<file path="src/rtl/link_ctrl.sv">
// ============================================================================
//  Module   : link_ctrl
//  Purpose  : Reader transaction sequencer. Serialises one command to the
//             FM0 encoder, waits the T1 turnaround, arms the receiver and
//             collects a fixed-length tag reply, then reports done/timeout.
//  Ports    : clk, rst_n            - clock, asynchronous active-low reset
//             start, abort          - host request / forced return to IDLE
//             cmd_data/len, rsp_len - command word (MSB first) and lengths
//             tx_bit/vld, tx_rdy    - bit stream to the encoder
//             tx_idle               - encoder finished its last symbol
//             rx_en                 - receiver armed
//             pre_det, rx_bit/vld   - preamble pulse and decoded reply bits
//             rsp_bit/vld           - registered reply bits to the host
//             busy, done, timeout   - status and completion pulses
//  Option   : RETRY_EN - retransmit the command on preamble timeout, up to
//             MAX_RETRY times, before reporting timeout.
//  Revision : 1.0 - initial release
// ============================================================================
`default_nettype none

module link_ctrl #(
    parameter int CMD_WIDTH   = 32,
    parameter int LEN_WIDTH   = 6,
    parameter int RSP_WIDTH   = 8,
    parameter int T1_CYCLES   = 40,
    parameter int PRE_TIMEOUT = 4000,
    parameter int BIT_TIMEOUT = 400,
    parameter int MAX_RETRY   = 3
) (
    input  logic                 clk,
    input  logic                 rst_n,
    input  logic                 start,
    input  logic                 abort,
    input  logic [CMD_WIDTH-1:0] cmd_data,
    input  logic [LEN_WIDTH-1:0] cmd_len,
    input  logic [RSP_WIDTH-1:0] rsp_len,
    output logic                 tx_bit,
    output logic                 tx_vld,
    input  logic                 tx_rdy,
    input  logic                 tx_idle,
    output logic                 rx_en,
    input  logic                 pre_det,
    input  logic                 rx_bit,
    input  logic                 rx_vld,
    output logic                 rsp_bit,
    output logic                 rsp_vld,
    output logic                 busy,
    output logic                 done,
    output logic                 timeout
);

    localparam int T1_W  = $clog2(T1_CYCLES + 1);
    localparam int PRE_W = $clog2(PRE_TIMEOUT + 1);
    localparam int BIT_W = $clog2(BIT_TIMEOUT + 1);

    typedef enum logic [2:0] {
        ST_IDLE   = 3'd0,
        ST_TX     = 3'd1,
        ST_DRAIN  = 3'd2,
        ST_T1     = 3'd3,
        ST_LISTEN = 3'd4,
        ST_RECV   = 3'd5
    } state_t;

    state_t                 state;
    state_t                 state_nx;

    logic [CMD_WIDTH-1:0]   shreg;
    logic [LEN_WIDTH-1:0]   bit_cnt;
    logic [RSP_WIDTH-1:0]   rsp_len_q;
    logic [RSP_WIDTH-1:0]   rx_cnt;
    logic [RSP_WIDTH:0]     rx_cnt_inc;
    logic [T1_W-1:0]        t1_cnt;
    logic [PRE_W-1:0]       pre_cnt;
    logic [BIT_W-1:0]       bit_tmr;

    logic                   load_cmd;
    logic                   tx_xfer;
    logic                   rx_take;
    logic                   done_nx;
    logic                   timeout_nx;
    logic                   t1_over;
    logic                   pre_expired;
    logic                   bit_expired;
    logic                   rx_last;

`ifdef RETRY_EN
    localparam int RTY_W = (MAX_RETRY < 1) ? 1 : $clog2(MAX_RETRY + 1);
    logic [CMD_WIDTH-1:0]   cmd_q;
    logic [LEN_WIDTH-1:0]   cmd_len_q;
    logic [RTY_W-1:0]       retries;
    logic                   retry;
`endif

    assign busy        = (state != ST_IDLE);
    assign t1_over     = (t1_cnt  >= T1_W'(T1_CYCLES - 1));
    assign pre_expired = (pre_cnt >= PRE_W'(PRE_TIMEOUT - 1));
    assign bit_expired = (bit_tmr >= BIT_W'(BIT_TIMEOUT - 1));
    assign rx_cnt_inc  = {1'b0, rx_cnt} + {{RSP_WIDTH{1'b0}}, 1'b1};
    // The bit being accepted this cycle completes the reply.
    assign rx_last     = (rx_cnt_inc >= {1'b0, rsp_len_q});

    // ------------------------------------------------------------------
    // State register
    // ------------------------------------------------------------------
    always_ff @(posedge clk or negedge rst_n) begin
        if (!rst_n) begin
            state <= ST_IDLE;
        end else begin
            state <= state_nx;
        end
    end

    // ------------------------------------------------------------------
    // Next-state and Moore outputs
    // ------------------------------------------------------------------
    always_comb begin
        state_nx   = state;
        load_cmd   = 1'b0;
        tx_xfer    = 1'b0;
        rx_take    = 1'b0;
        done_nx    = 1'b0;
        timeout_nx = 1'b0;
        tx_vld     = 1'b0;
        tx_bit     = 1'b0;
        rx_en      = 1'b0;
`ifdef RETRY_EN
        retry      = 1'b0;
`endif

        case (state)
            ST_IDLE: begin
                if (start) begin
                    load_cmd = 1'b1;
                    state_nx = (cmd_len != '0) ? ST_TX : ST_T1;
                end
            end
            ST_TX: begin
                tx_vld = 1'b1;
                tx_bit = shreg[CMD_WIDTH-1];
                if (tx_rdy) begin
                    tx_xfer = 1'b1;
                    if (bit_cnt <= LEN_WIDTH'(1)) begin
                        state_nx = ST_DRAIN;
                    end
                end
            end
            ST_DRAIN: begin
                if (tx_idle) begin
                    state_nx = ST_T1;
                end
            end
            ST_T1: begin
                if (t1_over) begin
                    state_nx = ST_LISTEN;
                end
            end
            ST_LISTEN: begin
                rx_en = 1'b1;
                // A preamble on the expiry cycle still counts as found.
                if (pre_det) begin
                    if (rsp_len_q == '0) begin
                        done_nx  = 1'b1;
                        state_nx = ST_IDLE;
                    end else begin
                        state_nx = ST_RECV;
                    end
                end else if (pre_expired) begin
`ifdef RETRY_EN
                    if (retries < RTY_W'(MAX_RETRY)) begin
                        retry    = 1'b1;
                        state_nx = (cmd_len_q != '0) ? ST_TX : ST_T1;
                    end else begin
                        timeout_nx = 1'b1;
                        state_nx   = ST_IDLE;
                    end
`else
                    timeout_nx = 1'b1;
                    state_nx   = ST_IDLE;
`endif
                end
            end
            ST_RECV: begin
                rx_en = 1'b1;
                if (rx_vld) begin
                    rx_take = 1'b1;
                    if (rx_last) begin
                        done_nx  = 1'b1;
                        state_nx = ST_IDLE;
                    end
                end else if (bit_expired) begin
                    timeout_nx = 1'b1;
                    state_nx   = ST_IDLE;
                end
            end
            default: begin
                state_nx = ST_IDLE;
            end
        endcase

        // Abort overrides every event; outputs of the current cycle stand,
        // but nothing is loaded, counted or reported.
        if (abort) begin
            state_nx   = ST_IDLE;
            load_cmd   = 1'b0;
            tx_xfer    = 1'b0;
            rx_take    = 1'b0;
            done_nx    = 1'b0;
            timeout_nx = 1'b0;
`ifdef RETRY_EN
            retry      = 1'b0;
`endif
        end
    end

    // ------------------------------------------------------------------
    // Datapath: shift register, counters, registered reply outputs
    // ------------------------------------------------------------------
    always_ff @(posedge clk or negedge rst_n) begin
        if (!rst_n) begin
            shreg     <= '0;
            bit_cnt   <= '0;
            rsp_len_q <= '0;
            rx_cnt    <= '0;
            t1_cnt    <= '0;
            pre_cnt   <= '0;
            bit_tmr   <= '0;
            rsp_vld   <= 1'b0;
            rsp_bit   <= 1'b0;
            done      <= 1'b0;
            timeout   <= 1'b0;
        end else begin
            done    <= done_nx;
            timeout <= timeout_nx;
            rsp_vld <= rx_take;
            rsp_bit <= rx_take & rx_bit;

            if (load_cmd) begin
                shreg     <= cmd_data;
                bit_cnt   <= cmd_len;
                rsp_len_q <= rsp_len;
`ifdef RETRY_EN
            end else if (retry) begin
                shreg   <= cmd_q;
                bit_cnt <= cmd_len_q;
`endif
            end else if (tx_xfer) begin
                shreg <= {shreg[CMD_WIDTH-2:0], 1'b0};
                if (bit_cnt != '0) begin
                    bit_cnt <= bit_cnt - 1'b1;
                end
            end

            if (load_cmd) begin
                rx_cnt <= '0;
            end else if (rx_take && (rx_cnt != '1)) begin
                rx_cnt <= rx_cnt + 1'b1;
            end

            // Each timer runs only while the FSM stays in its own state,
            // so it starts from zero on every entry.
            if ((state == ST_T1) && (state_nx == ST_T1)) begin
                if (t1_cnt != '1) t1_cnt <= t1_cnt + 1'b1;
            end else begin
                t1_cnt <= '0;
            end

            if ((state == ST_LISTEN) && (state_nx == ST_LISTEN)) begin
                if (pre_cnt != '1) pre_cnt <= pre_cnt + 1'b1;
            end else begin
                pre_cnt <= '0;
            end

            if ((state == ST_RECV) && (state_nx == ST_RECV) && !rx_take) begin
                if (bit_tmr != '1) bit_tmr <= bit_tmr + 1'b1;
            end else begin
                bit_tmr <= '0;
            end
        end
    end

`ifdef RETRY_EN
    // ------------------------------------------------------------------
    // Retry bookkeeping: copy of the command for retransmission
    // ------------------------------------------------------------------
    always_ff @(posedge clk or negedge rst_n) begin
        if (!rst_n) begin
            cmd_q     <= '0;
            cmd_len_q <= '0;
            retries   <= '0;
        end else begin
            if (load_cmd) begin
                cmd_q     <= cmd_data;
                cmd_len_q <= cmd_len;
            end
            if (state == ST_IDLE) begin
                retries <= '0;
            end else if (retry && (retries != '1)) begin
                retries <= retries + 1'b1;
            end
        end
    end
`endif

endmodule

`default_nettype wire
</file>
<file path="config.mk">
export PLATFORM = ihp-sg13g2
export DESIGN_NAME = link_ctrl
export DESIGN_NICKNAME = d
export VERILOG_FILES = /design/src/rtl/link_ctrl.sv
export SDC_FILE = /design/constraint.sdc
export NUM_CORES = 1
export LEC_CHECK = 0
export BUFFER_PORTS_ARGS = -buffer_cell sg13g2_buf_2
export CORE_ASPECT_RATIO = 2
export CORE_MARGIN = 20
export CORE_UTILIZATION = 46
export DETAILED_ROUTE_END_ITERATION = 10
export GPL_TIMING_DRIVEN = 0
export HOLD_SLACK_MARGIN = 0.02
export PLACE_DENSITY = 0.67
export SLEW_MARGIN = 20
export SYNTH_ARGS = -nofsm -noshare
export SYNTH_HDL_FRONTEND = slang
export SYNTH_SLANG_ARGS = --single-unit
</file>
<file path="constraint.sdc">
create_clock -name clk -period 1.6 [get_ports clk]
set_input_delay 0.32 -clock clk [delete_from_list [all_inputs] [get_ports clk]]
set_output_delay 0.32 -clock clk [all_outputs]
set_load 0.05 [all_outputs]
</file>
; ---- Word level (Yosys, flattened, before mapping)
; Cells that the tools add are included.
[op_classes]
n_lt_le_gt_ge = 5
n_eq_ne = 15
mux = 51
n_addsub = 6
bitwise = 1
n_reduce_logical = 16
[op_table]
columns = op, n
row1 = 32-bit two-way mux, 2
row2 = 3-bit two-way mux, 12
row3 = 6-bit two-way mux, 5
row4 = 12-bit two-way mux, 2
row5 = 1-bit two-way mux, 22
row6 = 9-bit two-way mux, 2
row7 = 3-bit one-hot mux with 6 select lines, 1
row8 = 8-bit two-way mux, 2
row9 = "12-bit by 1-bit adder with 12-bit output, second input constant", 1
row10 = "3-bit == test, second input constant", 4
row11 = "12-bit >= comparator, second input constant", 1
row12 = "12-bit != test, second input constant", 1
row13 = 6-bit nonzero test, 2
row14 = "8-bit by 1-bit adder with 9-bit output, second input constant", 1
row15 = "9-bit by 1-bit adder with 9-bit output, second input constant", 1
row16 = "3-bit by 2-bit == test with 1-bit output, second input constant", 3
row17 = 9-bit by 8-bit >= comparator with 1-bit output, 1
row18 = "9-bit >= comparator, second input constant", 1
row19 = "9-bit != test, second input constant", 1
row20 = "8-bit by 1-bit adder with 8-bit output, second input constant", 1
row21 = 8-bit logical NOT, 1
row22 = "8-bit != test, second input constant", 1
row23 = "6-bit by 1-bit adder with 6-bit output, second input constant", 1
row24 = "6-bit >= comparator, second input constant", 1
row25 = 15 further kinds, 24
[word_totals]
in_bits = 55
elab_cells = 106
ff_bits = 88
output_inout_bits = 8

; ---- Longest topological paths before layout
; Gate-level depths: netlist of the first run.
[depth]
depth_word = 10
depth_mapped = 10

; ---- Worst setup path after synthesis of the first run
; No wires, ideal clock.
[synth_path]
path_kind = input to register
start = in abort
end = reg rx_cnt[6]
required_ns = 1.476
n_path_buf = 4
setup_slack_ns = 0.307
cell_stages = 10
arrival_ns = 1.169
path_cell_list = buf_2 > inv_1 > nand4_1 > buf_4 > a21o_1 > buf_8 > and2_1 > buf_8 > o21ai_1 > o21ai_1
[synth_between]
elab_chain_len = 3
[synth_rtl]
columns = element, line
row1 = start: declaration, 33  ; input logic abort,
row2 = 1-bit two-way mux, 203  ; if (abort) begin
row3 = 1-bit logical AND, 256  ; end else if (rx_take && (rx_cnt != '1)) begin
row4 = 2-bit nonzero test (no source line), n/a
row5 = end signal: assignment, 257  ; rx_cnt <= rx_cnt + 1'b1;
row6 = end: declaration, 71  ; logic [RSP_WIDTH-1:0] rx_cnt;
; Several ways; a longest one is shown, not always the timed one.
; A chain may end at the register's enable or synchronous reset.

; ---- Final worst setup path of the first run
[layout_path]
start = reg rx_cnt[3]
end = reg state[0]
[layout_between]
elab_chain_len = 6
[layout_rtl]
columns = element, line
row1 = 8-bit by 1-bit adder with 9-bit output, 99  ; assign rx_cnt_inc = {1'b0, rx_cnt} + {{RSP_WIDTH{1'b0}}, 1'b1};
row2 = 9-bit by 8-bit >= comparator with 1-bit output, 101  ; assign rx_last = (rx_cnt_inc >= {1'b0, rsp_len_q});
row3 = 3-bit two-way mux, 187  ; if (rx_last) begin
row4 = 3-bit two-way mux, 185  ; if (rx_vld) begin
row5 = 3-bit one-hot mux with 6 select lines, 131  ; case (state)
row6 = 3-bit two-way mux, 203
row7 = net state_nx[0], 66  ; state_t state_nx;
row8 = end signal: assignment, 110  ; state <= state_nx;
row9 = end: declaration, 65  ; state_t state;
; The timed path passes the listed nets, and every way through them passes these cells.

==> flow_summary.ini, run 1 <==
[run_status]
outcome = finished, violations left
violations = max-fanout violations

[floorplanning]
taps = 0
floorplan.initialDensity_pct = 47.6
area_of_the_core_region_um2 = 17700
io_pins = 63
row_count = 49
die_area_um2 = 31400
vertical_die_dimension_um = 231
die_x_um = 136

[worst_setup_path]
crit_type = reg -> reg
cp_data_required_time_ns = 1.77
timing.critical_path.fanout_max = 8
critical_path_arrival_ns = 1.68
critical_path.startpoint_type = flop
endpoint_kind = flop

[cts]
cts.hold.buffers_added = 0
cts_buffers = 17
ctsRootBufferMaster = sg13g2_buf_8
cts_max_level = 4
clock_insertion_delay_at_the_later_pin_of_the_skew_report_ns = 0.30
clkSlewWorstSetupHoldPaths_ns = 0.03
cts_tree = done
ctsLongestPathBuffers = 2
cts_sinks = 88

[sta]
setup_viol = 0
setup_ws_ns = 0.0928
fanout_violations = 1
min_period_ns = 1.51
clock_skew_ns = 0.00648
max_freq_mhz = 663
final.period_utilization_pct = 94.2
hold-worst-slack_ns = 0.173
setup-tns-final_ns = 0
final_hold_viol_count = 0
pins_over_their_slew_limit = 0
tightestPinTransition_ns = 0.253
worst_slew_margin_rel_pct = 89.9
unrepaired_setup_endpoints_after_global_routing = true

[power_and_ir_drop]
power.leakage_nw = 536
power.density_nw_per_um2 = 640
power.total_mw = 6.43
worst_ir_drop_vdd_uv = 6710

[grt]
groute.usage.overall_pct = 7.35
grt_pass1_vias = 3876
grt_max_degree = 17
grt_antenna_before_repair = 0
grt_overflow = 0
first_pass_grt_wire_length_um = 25600

[logic_synthesis]
synth.net_count = 554
post_synth_inst_count = 499
yosysSeqAreaShare_pct = 51.2
synth_largest_area_cell = sg13g2_dfrbpq_1
netlist.area_leader.share_pct = 51.2
synth_area_leaders = sg13g2_dfrbpq_1, sg13g2_nand2_1, sg13g2_a22oi_1
syn_area_per_cell_um2 = 16.9
postSynthRegisterBits = 88
synth_cell_type_count = 34
syn-cell-area_um2 = 8420
ys.warnings.count = 1

[final_layout]
flow.area_growth_from_synthesis_pct = 19.3
seq_area_um2 = 4310
area_used_by_multi_input_combinational_logic_um2 = 3570
final_util_pct = 56.8
final_cells = 618
post-route-cell-area_um2 = 10000
final_nets = 667
n_antenna_cell = 0
drive_above_1_share_pct = 21.4
final_common_cell = sg13g2_dfrbpq_1
commonest_non_fill_non_tap_cells_in_the_layout = sg13g2_dfrbpq_1, sg13g2_nand2_1, sg13g2_buf_2, sg13g2_nor2_1, sg13g2_buf_1
fill_cells = 981

[placed_design]
dp.cells = 593
buffer_ports.inserted = 61
dp.final_hpwl_um = 12700
gp_congestion = 0.539
dp_worst_setup_slack_ns = -0.153
post_dp_cell_area_um2 = 9220

[routing]
detailroute.via_count = 3828
dr_wl_metal4_um = 249
finalWirelength_um = 16100
initialDrtViolationCount = 218
metal3_wirelength_um = 6810
wl_metal2_um = 9010
first_pass_iters = 4
drtAntennaViolNets = 0
route.detailed.vias_per_inst = 6.19
drc_violations = 0
wl_per_cell_um = 26.0

[worst_hold_path]
min_path_type = in -> reg

[job]
cap_viol_max_count = 0
## worst max-delay path, stage by stage, from the launching register on
cell	delay (ns)
sg13g2_dfrbpq_1	0.19
sg13g2_buf_8	0.08
sg13g2_and4_1	0.15
sg13g2_buf_2	0.11
sg13g2_buf_8	0.09
sg13g2_buf_2	0.11
sg13g2_and2_1	0.12
sg13g2_o21ai_1	0.09
sg13g2_a221oi_1	0.18
sg13g2_o21ai_1	0.15
sg13g2_a21oi_1	0.10
## worst paths after layout
kind,cells past startpoint,start,end,slack (ns)
worst max-delay path,10,rx_cnt[3]$_DFFE_PN0P_,state[0]$_DFF_PN0_,0.09
worst min-delay path,2,rx_bit,rsp_bit$_DFF_PN0_,0.17
worst max register to register,10,rx_cnt[3]$_DFFE_PN0P_,state[0]$_DFF_PN0_,0.09
worst min register to register,2,shreg[12]$_DFFE_PN0P_,shreg[12]$_DFFE_PN0P_,0.29
max in group asynchronous,5,rst_n,shreg[29]$_DFFE_PN0P_,0.38
min in group asynchronous,2,rst_n,state[2]$_DFF_PN0_,0.38
## power breakdown
part           internal (mW)  total [mW]  switching [mW]
Combinational          0.308       0.643           0.335
Sequential              3.43        3.58           0.143
Clock                   1.51        2.21           0.701
Total                   5.25        6.43            1.18
## cells by family (layout without fill, tap and decap cells)
logic type | after synthesis | count (layout) | share of synthesized area (%)
buffers and inverters | 52 | 171 | 6.72
AOI/OAI and AO/OA | 86 | 86 | 10.5
xor gates and xnor gates | 27 | 27 | 4.65
DFF | 88 | 88 | 51.2
and+or+nand+nor | 236 | 236 | 24.8
muxes | 10 | 10 | 2.15
## Yosys cell counts (all sizes together)
master and n:
or4 1, and3 4, nor4 6, dfrbpq 88, nand4 13, nand3 19
buf 36, a22oi 33, or3 2, nand2b 11, nand3b 5, nor2 50
and2 13, inv 16, nand2 82, a21o 6, xor2 12, or2 8
and4 6, nor3 10, xnor2 15, nor2b 6, a21oi 13, o21ai 30
a221oi 4, mux2 10
## metal layers
layer	share of wire, %	track usage [%]
Metal5	0	0
Metal4	1.5	0
Metal3	42	10.7
Metal2	56	19.6
## sequential cells by signal, summed over array words and instances, names as in the netlist, 3 cells and up
| name | count |
|---|---|
| bit_cnt | 6 |
| state | 3 |
| rsp_len_q | 8 |
| shreg | 32 |
| pre_cnt | 12 |
| rx_cnt | 8 |
| bit_tmr | 9 |
| t1_cnt | 6 |
## cell type report
class	instances	area share [%]
Clock inverter	8	0.434
Inverter	16	0.885
Sequential cell	88	42.9
Timing Repair Buffer	94	8.04
Buffer	36	4.75
Clock buffer	17	7.46
Multi-Input combinational cell	359	35.5
## timing repair
item | in CTS | in global routing
setup endpoints to repair | 9 | 18
gates cloned | 0 | 0
setup buffers | 0 | 0
pin swaps | 0 | 2
resized for setup | 3 | 7
No activity file was read; power rests on OpenSTA's default activity.
==> inputs of run 2 (changes only) <==
PLACE_DENSITY = not set   (was 0.67)
PLACE_DENSITY_LB_ADDON = 0.15   (was not set)
SLEW_MARGIN = not set   (was 20)
==> run 2 against run 1 <==
Effect of this change: the flow still finishes with violations (max-fanout violations); sequential power about the same; setup slack improved by 0.014 ns; first-iteration DRC count increased by 8.3%; combinational power increased by 0.6%; die area unchanged; design area about the same; flip-flop and latch count unchanged; critical endpoint is now shreg[1]$_DFFE_PN0P_; final cell count increased by 0.32%; maximum frequency increased by 0.92%; clock power about the same; routed wire length increased by 2.3%.
==> flow_summary.ini, run 2 (synthesis gave the netlist of run 1 again) <==
[power_and_ir_drop]
combinationalPowerShare_pct = 10.1
p_seq_share_pct = 55.6
worst_ir_drop_vdd_uv = 10700
pwr-share-clk_pct = 34.3
power.share.switching_pct = 18.3
power.density_nw_per_um2 = 640
power.internal_mw = 5.25
netSwitchingPower_mw = 1.18
power.leakage_nw = 539

[worst_setup_path]
endpoint_kind = flop
critical_path.reg2reg.startpoint = state[0]$_DFF_PN0_
timing.rr.end = shreg[1]$_DFFE_PN0P_
critical_path_arrival_ns = 1.67
cp_data_required_time_ns = 1.77
critical_path.startpoint_type = flop
reg2reg_depth = 10
timing.critical_path.fanout_max = 8
crit_type = reg -> reg
setup.reg_to_reg.worst_slack_ns = 0.11
critical_path.startpoint = state[0]$_DFF_PN0_
worst_setup_path_endpoint = shreg[1]$_DFFE_PN0P_

[final_layout]
commonest_non_fill_non_tap_cells_in_the_layout = sg13g2_dfrbpq_1, sg13g2_nand2_1, sg13g2_buf_2, sg13g2_nor2_1, sg13g2_buf_1
largest_register_ffs = 32
fill_cells = 963
drive_above_1_share_pct = 21.5
n_antenna_cell = 0
area_used_by_multi_input_combinational_logic_um2 = 3560
final_cells = 620
final_common_cell = sg13g2_dfrbpq_1
seq_area_um2 = 4310
top_regs = shreg: 32 flops, pre_cnt: 12 flops, bit_tmr: 9 flops
final_nets = 669
flow.area_growth_from_synthesis_pct = 19.4
register_containing_the_most_flip_flops_in_the_final_layout = shreg
final_util_pct = 56.8

[placed_design]
buffer_ports.inserted = 61
dp.cells = 592
dp_worst_setup_slack_ns = -0.130
gp_congestion = 0.534
dp.final_hpwl_um = 13000

[sta]
final_hold_viol_count = 0
setup-tns-final_ns = 0
fanout_violations = 1
hold-worst-slack_ns = 0.176
pins_over_their_slew_limit = 0
min_period_ns = 1.49
tightestPinTransition_ns = 0.253
setup_viol = 0
max_freq_mhz = 670
final.period_utilization_pct = 93.3
unrepaired_setup_endpoints_after_global_routing = false
setup_ws_ns = 0.107
clock_skew_ns = 0.00525
worst_slew_margin_rel_pct = 89.9

[job]
cap_viol_max_count = 0

[floorplanning]
area_of_the_core_region_um2 = 17700
taps = 0
row_count = 49
io_pins = 63
die_x_um = 136
vertical_die_dimension_um = 231
die_area_um2 = 31400
floorplan.initialDensity_pct = 47.6

[grt]
groute.usage.overall_pct = 7.55
grt_antenna_before_repair = 0
first_pass_grt_wire_length_um = 26000
grt_overflow = 0
grt_pass1_vias = 3918
grt_max_degree = 17

[cts]
clkSlewWorstSetupHoldPaths_ns = 0.03
ctsRootBufferMaster = sg13g2_buf_8
cts_buffers = 17
cts_tree = done
clock_insertion_delay_at_the_later_pin_of_the_skew_report_ns = 0.30
cts_max_level = 4
ctsLongestPathBuffers = 2
cts_sinks = 88

[routing]
metal3_wirelength_um = 6310
detailroute.via_count = 3884
route.detailed.vias_per_inst = 6.26
first_pass_iters = 4
dr_wl_metal4_um = 782
drc_violations = 0
wl_metal2_um = 9340
initialDrtViolationCount = 236
finalWirelength_um = 16400
drtAntennaViolNets = 0
top_signal_layer_used = Metal4
wl_per_cell_um = 26.5

[run_status]
violations = max-fanout violations
outcome = finished, violations left

[worst_hold_path]
min_path_type = in -> reg
==> run 2: worst max-delay path, stage by stage, from the launching register on <==
cell and delay, ns:
sg13g2_dfrbpq_1 0.17, sg13g2_buf_4 0.09, sg13g2_buf_2 0.12, sg13g2_nand2b_1 0.12, sg13g2_nor4_1 0.05, sg13g2_buf_1 0.15
sg13g2_nor2_1 0.20, sg13g2_buf_4 0.16, sg13g2_buf_1 0.18, sg13g2_nand2_1 0.09, sg13g2_nand2_1 0.05
==> run 2: timing repair <==
action,CTS,global route
resized for setup,3,8
setup endpoints to repair,9,18
hold endpoints to repair,0,0
hold buffers,0,0
pin swaps,0,4
setup buffers,0,3
==> run 2: layer usage <==
layer   track usage, %  vias to the layer above
Metal1               -                     2022
Metal2            21.2                     1776
Metal3            10.1                       86
Metal4               0                        0
Metal5               0                        -
==> run 2: worst min path at each step <==
stage          slack, ns                  start  cells after the start               endpoint
6_report            0.18                 rx_bit                      2      rsp_bit$_DFF_PN0_
5_1_grt             0.16                 rx_bit                      2      rsp_bit$_DFF_PN0_
3_3_place_gp        0.28  shreg[31]$_DFFE_PN0P_                      2  shreg[31]$_DFFE_PN0P_
2_1_floorplan       0.26  shreg[31]$_DFFE_PN0P_                      2  shreg[31]$_DFFE_PN0P_
3_5_place_dp        0.28  shreg[31]$_DFFE_PN0P_                      2  shreg[31]$_DFFE_PN0P_
4_1_cts             0.16                 rx_bit                      2      rsp_bit$_DFF_PN0_
==> run 2: layout make-up <==
type	count	area share, %
Sequential cell	88	42.9
Multi-Input combinational cell	359	35.4
Buffer	36	4.75
Clock buffer	17	7.45
Inverter	16	0.884
Clock inverter	8	0.433
Timing Repair Buffer	96	8.19
==> run 2: metrics by stage <==
step	total power [mW]	area [um^2]
after floorplan	4.00	8420
after CTS	6.47	10000
after detailed placement	4.24	9210
after global placement	4.20	8980
final	6.43	10100
after global routing	6.66	10100
==> run 2: power groups by stage <==
| stage | Combinational (mW) | Clock [mW] | Sequential [mW] |
|---|---|---|---|
| after detailed placement | 0.643 | 0 | 3.60 |
| after global routing | 0.722 | 2.34 | 3.61 |
| after CTS | 0.645 | 2.25 | 3.58 |
| after floorplan | 0.444 | 0 | 3.56 |
| after global placement | 0.600 | 0 | 3.60 |
| final | 0.647 | 2.21 | 3.58 |
==> inputs of run 3 (changes only) <==
PLACE_DENSITY = 0.65   (was not set)
PLACE_DENSITY_LB_ADDON = not set   (was 0.15)
==> run 3 against run 2 <==
Effect of this change: the run still ends with max-fanout violations unresolved; highest routed layer unchanged; sequential share of layout area about the same; largest power group unchanged; sequential power barely moved; via count down 1.2%; maximum frequency is 1.4% lower; non-clock buffer count unchanged; critical path depth stayed put; global-route usage shrank 0.20 points; clock power about the same; largest cell class unchanged.
==> flow_summary.ini, run 3 (synthesis gave the netlist of run 1 again) <==
[cts]
cts_tree = done
ctsRootBufferMaster = sg13g2_buf_8
cts_sinks = 88
cts_max_level = 4
clkSlewWorstSetupHoldPaths_ns = 0.03
ctsLongestPathBuffers = 2
clock_insertion_delay_at_the_later_pin_of_the_skew_report_ns = 0.30
cts_buffers = 17
cts.hold.buffers_added = 0

[final_layout]
top_regs = shreg: 32 flops, pre_cnt: 12 flops, bit_tmr: 9 flops
fill_cells = 950
n_antenna_cell = 0
largest_register_ffs = 32
commonest_non_fill_non_tap_cells_in_the_layout = sg13g2_dfrbpq_1, sg13g2_nand2_1, sg13g2_buf_2, sg13g2_nor2_1, sg13g2_buf_1
final_common_cell = sg13g2_dfrbpq_1
post-route-cell-area_um2 = 10000
drive_above_1_share_pct = 21.0
flow.area_growth_from_synthesis_pct = 19.2
final_nets = 669
final_util_pct = 56.8
register_containing_the_most_flip_flops_in_the_final_layout = shreg

[grt]
groute.usage.overall_pct = 7.35
first_pass_grt_wire_length_um = 25600
grt_overflow = 0
grt_pass1_vias = 3909
grt_antenna_before_repair = 0
grt_max_degree = 17

[worst_setup_path]
cp_data_required_time_ns = 1.77
crit_type = reg -> reg
endpoint_kind = flop
critical_path_arrival_ns = 1.69
worst-path-buf-inv = 6
worst-path-stages = 10
critical-path-max-stage-delay_ns = 0.24
critical_path.cell_chain = buf_4 -> buf_2 -> buf_8 -> buf_2 -> a21o_1 -> nand3_1 -> or3_2 -> buf_8 -> buf_2 -> nor2_2
critical_path.most_common_cell = sg13g2_buf_2
critical_path.startpoint_type = flop
setup.reg_to_reg.worst_slack_ns = 0.09
worst_path_dominant_cell_family = buffers and inverters
cpMaxStageDelayCell = sg13g2_or3_2
reg2reg_depth = 10
timing.critical_path.fanout_max = 8

[sta]
min_period_ns = 1.51
max_freq_mhz = 660
final_hold_viol_count = 0
hold-worst-slack_ns = 0.172
unrepaired_setup_endpoints_after_global_routing = false
clock_skew_ns = 0.00472
worst_slew_margin_rel_pct = 90.5
tightestPinTransition_ns = 0.239
fanout_violations = 1
pins_over_their_slew_limit = 0
setup_viol = 0
setup_ws_ns = 0.0852
final.period_utilization_pct = 94.7

[power_and_ir_drop]
power.total_mw = 6.44
power.density_nw_per_um2 = 641
power.leakage_nw = 546
worst_ir_drop_vdd_uv = 8360

[routing]
detailroute.via_count = 3836
route.detailed.vias_per_inst = 6.19
drtAntennaViolNets = 0
drc_violations = 0
initialDrtViolationCount = 188
top_signal_layer_used = Metal4
wl_per_cell_um = 26.0
finalWirelength_um = 16100
wl_metal2_um = 8840
metal3_wirelength_um = 6610
dr_wl_metal4_um = 685
first_pass_iters = 4

[job]
cap_viol_max_count = 0

[floorplanning]
io_pins = 63
die_area_um2 = 31400
area_of_the_core_region_um2 = 17700
row_count = 49
die_x_um = 136
taps = 0
floorplan.initialDensity_pct = 47.6
vertical_die_dimension_um = 231

[placed_design]
post_dp_cell_area_um2 = 9220
dp_worst_setup_slack_ns = -0.119
dp.final_hpwl_um = 12900
buffer_ports.inserted = 61
gp_congestion = 0.538

[worst_hold_path]
timing.hold.worst_path_depth = 2
min_path_type = in -> reg

[run_status]
violations = max-fanout violations
outcome = finished, violations left
## run 3: timing repair
item,CTS,global route
endpoints found under the setup margin,8,22
pin swaps,0,1
setup buffers,0,1
gates resized for setup,2,5
## run 3: layer usage
metal   global-route usage [%]  up-vias
Metal5                       0        -
Metal3                    10.4      102
Metal1                       -     2017
Metal2                    19.6     1717
Metal4                   0.231        0
## run 3: stage by stage
| step | std cells | TNS, ns |
|---|---|---|
| global route | 620 | 0 |
| global placement | 560 | -3.96 |
| detailed placement | 594 | -0.990 |
| CTS | 619 | 0 |
| finish | 620 | 0 |
| floorplan | 499 | 0 |
## run 3: final cells by class
class,instances,area [um^2],area share [%]
buffer,36,477,4.75
clock buffer,17,749,7.46
clock inverter,8,43.5,0.434
inverter,16,88.9,0.885
multi-input combinational,359,3560,35.4
sequential,88,4310,42.9
timing repair buffer,96,816,8.13
## run 3: final timing paths
kind                                       startpoint               endpoint
min in group asynchronous                       rst_n     state[2]$_DFF_PN0_
worst max register to register     state[0]$_DFF_PN0_   pre_cnt[7]$_DFF_PN0_
worst min register to register  shreg[21]$_DFFE_PN0P_  shreg[21]$_DFFE_PN0P_
worst max-delay path               state[0]$_DFF_PN0_   pre_cnt[7]$_DFF_PN0_
worst min-delay path                           rx_bit      rsp_bit$_DFF_PN0_
max in group asynchronous                       rst_n  shreg[14]$_DFFE_PN0P_
## run 3: power by group
group	switching, mW	total [mW]	internal [mW]
Sequential	0.145	3.58	3.43
Combinational	0.337	0.646	0.309
Clock	0.699	2.21	1.51
